==> config.mk <==
export PLATFORM = ihp-sg13g2
export DESIGN_NAME = frame_checker_counter_bank
export DESIGN_NICKNAME = d
export VERILOG_FILES = /design/src/rtl/frame_checker_pkg.sv /design/src/rtl/frame_checker_counter_bank.sv
export SDC_FILE = /design/constraint.sdc
export NUM_CORES = 2
export LEC_CHECK = 0
export BUFFER_PORTS_ARGS = -buffer_cell sg13g2_buf_4
export CAP_MARGIN = 10
export CORE_MARGIN = 20
export CORE_UTILIZATION = 60
export CTS_CLUSTER_SIZE = 6
export DETAILED_ROUTE_END_ITERATION = 8
export HOLD_SLACK_MARGIN = 0.12
export PLACE_DENSITY = 0.84
export SETUP_SLACK_MARGIN = 0.05
export SLEW_MARGIN = 0
export SYNTH_ARGS = -nofsm -noshare
export SYNTH_HDL_FRONTEND = slang
export SYNTH_SLANG_ARGS = --single-unit
==> constraint.sdc <==
create_clock -name clk -period 36.2 [get_ports clk]
set_clock_uncertainty 0.05 [all_clocks]
set_input_delay 3.62 -clock clk [delete_from_list [all_inputs] [get_ports clk]]
set_output_delay 3.62 -clock clk [all_outputs]
set_load 0.01 [all_outputs]
==> src/rtl/frame_checker_pkg.sv <==
// Shared types and helpers for the receive-side frame checker.
// Sequence checking is built only when FRAME_CHECKER_SEQ_CHECK_EN is defined.
package frame_checker_pkg;

    typedef enum logic [1:0] {
        IDLE,
        RUN,
        DRAIN
    } state_t;

    localparam int unsigned CNT_W    = 64;
    localparam int unsigned KEEP_MAX = 64;
    localparam int unsigned SEQ_LSB  = 352;
    localparam int unsigned SEQ_W    = 32;

    typedef struct packed {
        logic [CNT_W-1:0] frames;
        logic [CNT_W-1:0] bytes;
        logic [CNT_W-1:0] errors;
        logic [CNT_W-1:0] seq_errors;
    } counters_t;

    function automatic logic [7:0] popcount(input logic [KEEP_MAX-1:0] v);
        logic [7:0] n;
        n = '0;
        for (int unsigned i = 0; i < KEEP_MAX; i++) begin
            n = n + {7'd0, v[i]};
        end
        return n;
    endfunction

endpackage

==> src/rtl/frame_checker_counter_bank.sv <==
// Per-port saturating statistics counters with commit port, clear and registered readout.
// The seq_errors counter is live only when FRAME_CHECKER_SEQ_CHECK_EN is defined.
module frame_checker_counter_bank
    import frame_checker_pkg::*;
#(
    parameter int unsigned ID_WIDTH      = 3,
    parameter int unsigned COUNTER_WIDTH = 64
) (
    input  logic                     clk,
    input  logic                     rst,
    input  logic                     clear,
    input  logic                     commit_valid,
    input  logic [ID_WIDTH-1:0]      commit_id,
    input  logic [15:0]              commit_len,
    input  logic                     commit_err,
`ifdef FRAME_CHECKER_SEQ_CHECK_EN
    input  logic                     commit_seq_err,
`endif
    input  logic [ID_WIDTH-1:0]      stat_sel,
    output logic [COUNTER_WIDTH-1:0] stat_frames,
    output logic [COUNTER_WIDTH-1:0] stat_bytes,
`ifdef FRAME_CHECKER_SEQ_CHECK_EN
    output logic [COUNTER_WIDTH-1:0] stat_seq_errors,
`endif
    output logic [COUNTER_WIDTH-1:0] stat_errors
);

    localparam int unsigned NPORT = 1 << ID_WIDTH;
    localparam logic [CNT_W:0] ONE_W = 1;
    localparam logic [CNT_W:0] SAT_W = (ONE_W << COUNTER_WIDTH) - ONE_W;
    localparam logic [CNT_W-1:0] SAT = SAT_W[CNT_W-1:0];

    // Counters are held at CNT_W bits; the ceiling is COUNTER_WIDTH ones.
    function automatic logic [CNT_W-1:0] sat_add(input logic [CNT_W-1:0] a,
                                                 input logic [CNT_W-1:0] inc);
        logic [CNT_W:0] s;
        s = {1'b0, a} + {1'b0, inc};
        return (s > {1'b0, SAT}) ? SAT : s[CNT_W-1:0];
    endfunction

    counters_t cnt [NPORT];
    counters_t rd_q;

    always_ff @(posedge clk or posedge rst) begin
        if (rst) begin
            for (int unsigned i = 0; i < NPORT; i++) begin
                cnt[i] <= '0;
            end
        end else if (clear) begin
            for (int unsigned i = 0; i < NPORT; i++) begin
                cnt[i] <= '0;
            end
        end else if (commit_valid) begin
            cnt[commit_id].frames <= sat_add(cnt[commit_id].frames, CNT_W'(1));
            cnt[commit_id].bytes  <= sat_add(cnt[commit_id].bytes, CNT_W'(commit_len));
            cnt[commit_id].errors <= sat_add(cnt[commit_id].errors, CNT_W'(commit_err));
`ifdef FRAME_CHECKER_SEQ_CHECK_EN
            cnt[commit_id].seq_errors <= sat_add(cnt[commit_id].seq_errors,
                                                 CNT_W'(commit_seq_err));
`endif
        end
    end

    always_ff @(posedge clk or posedge rst) begin
        if (rst) begin
            rd_q <= '0;
        end else begin
            rd_q <= cnt[stat_sel];
        end
    end

    assign stat_frames = rd_q.frames[COUNTER_WIDTH-1:0];
    assign stat_bytes  = rd_q.bytes[COUNTER_WIDTH-1:0];
    assign stat_errors = rd_q.errors[COUNTER_WIDTH-1:0];
`ifdef FRAME_CHECKER_SEQ_CHECK_EN
    assign stat_seq_errors = rd_q.seq_errors[COUNTER_WIDTH-1:0];
`else
    logic unused_seq;
    assign unused_seq = ^rd_q.seq_errors;
`endif

endmodule

==> results.json <==
{
  "status": "finished, violations left",
  "violations": "fanout limit",
  "first_iter_violations": 8748,
  "drc": 0,
  "grt-busiest-layer": "Metal2",
  "ys_top_cells_by_area": "dfrbpq_1, mux4_1, o21ai_1",
  "ioPinCount": 219,
  "drv_slew": 0,
  "die_h_um": 568,
  "power_density_nw_per_um2": 28.1,
  "insertedDiodeCount": 0,
  "grt-ovfl-total": 0,
  "worstSkewPairLatency_ps": 460,
  "metal2_usage": 0.403,
  "cts_root_buffer": "buf_16",
  "ys.warnings.count": 1,
  "dr.pass1.iters": 6,
  "die_area_um2": 322000,
  "netlist_area_um2": 167000,
  "fin_crit_ps": 9760,
  "synthCells": 8548,
  "cts_tree": "done",
  "synth-main-ff-cell": "dfrbpq_1",
  "antenna_found_initial": 8,
  "dp_hpwl_um": 306000,
  "power_uw": 5200,
  "synth-seq-cells": 1728,
  "yosysMostFrequentCell": "dfrbpq_1",
  "cp-startpoint": "commit_id[0]",
  "relSlewSlack": 0.536,
  "seq_area_frac_synth": 0.507,
  "wl_um": 440000,
  "cts_buffer_depth": 4,
  "setup_viol": 0,
  "dr_wl_metal4_um": 57800,
  "avgSynthCellArea_um2": 19.5,
  "cp.arrival_ps": 9990,
  "cts.clk_slew.worst_paths_ps": 20,
  "yosys-top-cells-count": "dfrbpq_1, nand2_1, o21ai_1",
  "critPathLaunchType": "input pin",
  "cp.required_ps": 36430,
  "fmax_mhz": 102,
  "setup_tns_ps": 0,
  "worstHoldPathType": "reg2reg",
  "cp-end-kind": "register",
  "nNetsFinal": 9338,
  "clkSinkCount": 1728,
  "ff2ff_path_depth": 16,
  "initial_core_util": 0.607,
  "gr-usage-metal4": 0.0267,
  "portBuffers": 218,
  "design.core.area_um2": 275000,
  "grt_pass1_wl_um": 639000,
  "ir_drop_uv": 845,
  "crit_fanout": 8,
  "wl_metal2_um": 190000,
  "synth_cell_types": 41,
  "grt_max_degree": 17,
  "r2r_start": "cnt[1856]",
  "critPathCapture": "cnt[1097]",
  "rows": 138,
  "critPathKind": "in2reg",
  "grt_usage": 0.169,
  "final.period_utilization": 0.270,
  "use_metal3": 0.260,
  "maxCapViolCount": 0,
  "vias_per_cell": 8.54,
  "synth_fp_nets": 8575,
  "reg2reg_slack_ps": 30790,
  "final_core_util": 0.673,
  "ant_nets": 0,
  "first_global_vias": 75160,
  "area_growth_pct": 10.8,
  "cts_resized": 0,
  "gp_congestion": 0.528,
  "leakage_uw": 7.23,
  "synth_top_cell_by_area": "dfrbpq_1",
  "wl_metal3_um": 187000,
  "r2r-end": "cnt[1097]",
  "drv_fanout": 1,
  "synth_top_area_frac": 0.507,
  "drive_gt1_frac": 0.0742,
  "postCtsSetupBuffers": 0,
  "tightest_slew_ps": 1160,
  "die_x_um": 568,
  "rsz0062_at_grt": "no",
  "hold_viol_final": 0,
  "htree_levels": 6,
  "taps": 0,
  "vias": 79789,
  "drt-wirelength-per-cell_um": 47.1,
  "cts_inserted_buffers": 369,
  "holdWs_ps": 244,
  "hold_buffers": 0
}
power by group:
| group | total, uW | internal, uW | switching [uW] |
|---|---|---|---|
| clock network | 2310 | 1610 | 696 |
| logic | 271 | 102 | 168 |
| registers | 2620 | 2610 | 8.20 |
| total | 5200 | 4320 | 872 |
per-stage QoR:
stage	cells	setup slack, ps	instance area [um2]
final	9341	26440	185000
after floorplan	8548	3430	167000
after detailed placement	8940	26490	167000
after global placement	8940	26710	167000
after CTS	9341	26950	185000
after global routing	9341	26460	185000
worst max-delay path, stage by stage:
cell	delay [ps]
buf_4	80
buf_1	170
buf_1	230
buf_1	170
buf_1	150
nor2_1	520
buf_1	320
a22oi_1	140
o21ai_1	180
a21oi_1	130
nor4_2	260
nand4_1	370
nor4_2	490
nand4_1	750
nor4_2	380
nand2_2	160
nor4_2	390
buf_1	380
buf_1	340
buf_1	330
a21oi_2	180
o21ai_1	230
sequential cells by signal (all words and copies together) (netlist names):
name and cells:
stat_errors 64, stat_bytes 64, stat_frames 64, cnt 1536
routing by layer:
layer,up-vias,share of wire
Metal4,397,0.13
Metal2,38380,0.43
Metal1,33927,-
Metal3,7085,0.43
Metal5,-,0.011
cells in the final DEF (no fill, tap or decap), types with 4 or more instances in the layout:
cell      count
buf_4       218
mux2_1      481
and4_1       12
nor2_2       41
nand4_1      29
and3_1       15
a22oi_1     415
nor3_2        4
nand2b_1     41
buf_1      1228
o21ai_1    1495
or3_1        14
nor4_1       20
or2_1        41
nand2_1    1566
nand3b_1     25
a21oi_1     127
nor2b_1      29
xor2_1       52
buf_16      401
nor3_1       45
nor4_2       10
nor2_1      217
nand3_1      38
inv_1       134
mux4_1      473
a221oi_1    168
or4_1         6
and2_1       84
a21oi_2      10
dfrbpq_1   1728
a21o_1       86
nor2b_2       4
xnor2_1      79
how the worst min path moves through the flow:
| stage | end | cells after the start | slack (ps) | from |
|---|---|---|---|---|
| 3_3_place_gp | cnt[358] | 2 | 230 | cnt[358] |
| 4_1_cts | cnt[1143] | 2 | 240 | cnt[1143] |
| 5_1_grt | cnt[1709] | 2 | 260 | cnt[1709] |
| 6_report | cnt[1610] | 2 | 240 | cnt[1610] |
| 2_1_floorplan | cnt[96] | 2 | 220 | cnt[96] |
| 3_5_place_dp | cnt[1178] | 2 | 240 | cnt[1178] |
cells by family after synthesis:
| family | Yosys count | synth area share |
|---|---|---|
| muxes | 954 | 0.160 |
| AOI/OAI and AO/OA | 2301 | 0.137 |
| DFF | 1728 | 0.507 |
| and+or+nand+nor | 2243 | 0.106 |
| xor gates and xnor gates | 131 | 0.0114 |
| buffers and inverters | 1191 | 0.0779 |
cell type report:
class,instances,area [um2]
clock buffers,401,18200
fillers,11061,89900
inverters,137,766
multi-input cells,5629,69300
flip-flops and latches,1728,84700
repair buffers,1446,12100
No activity file was read; power rests on OpenSTA's default activity.
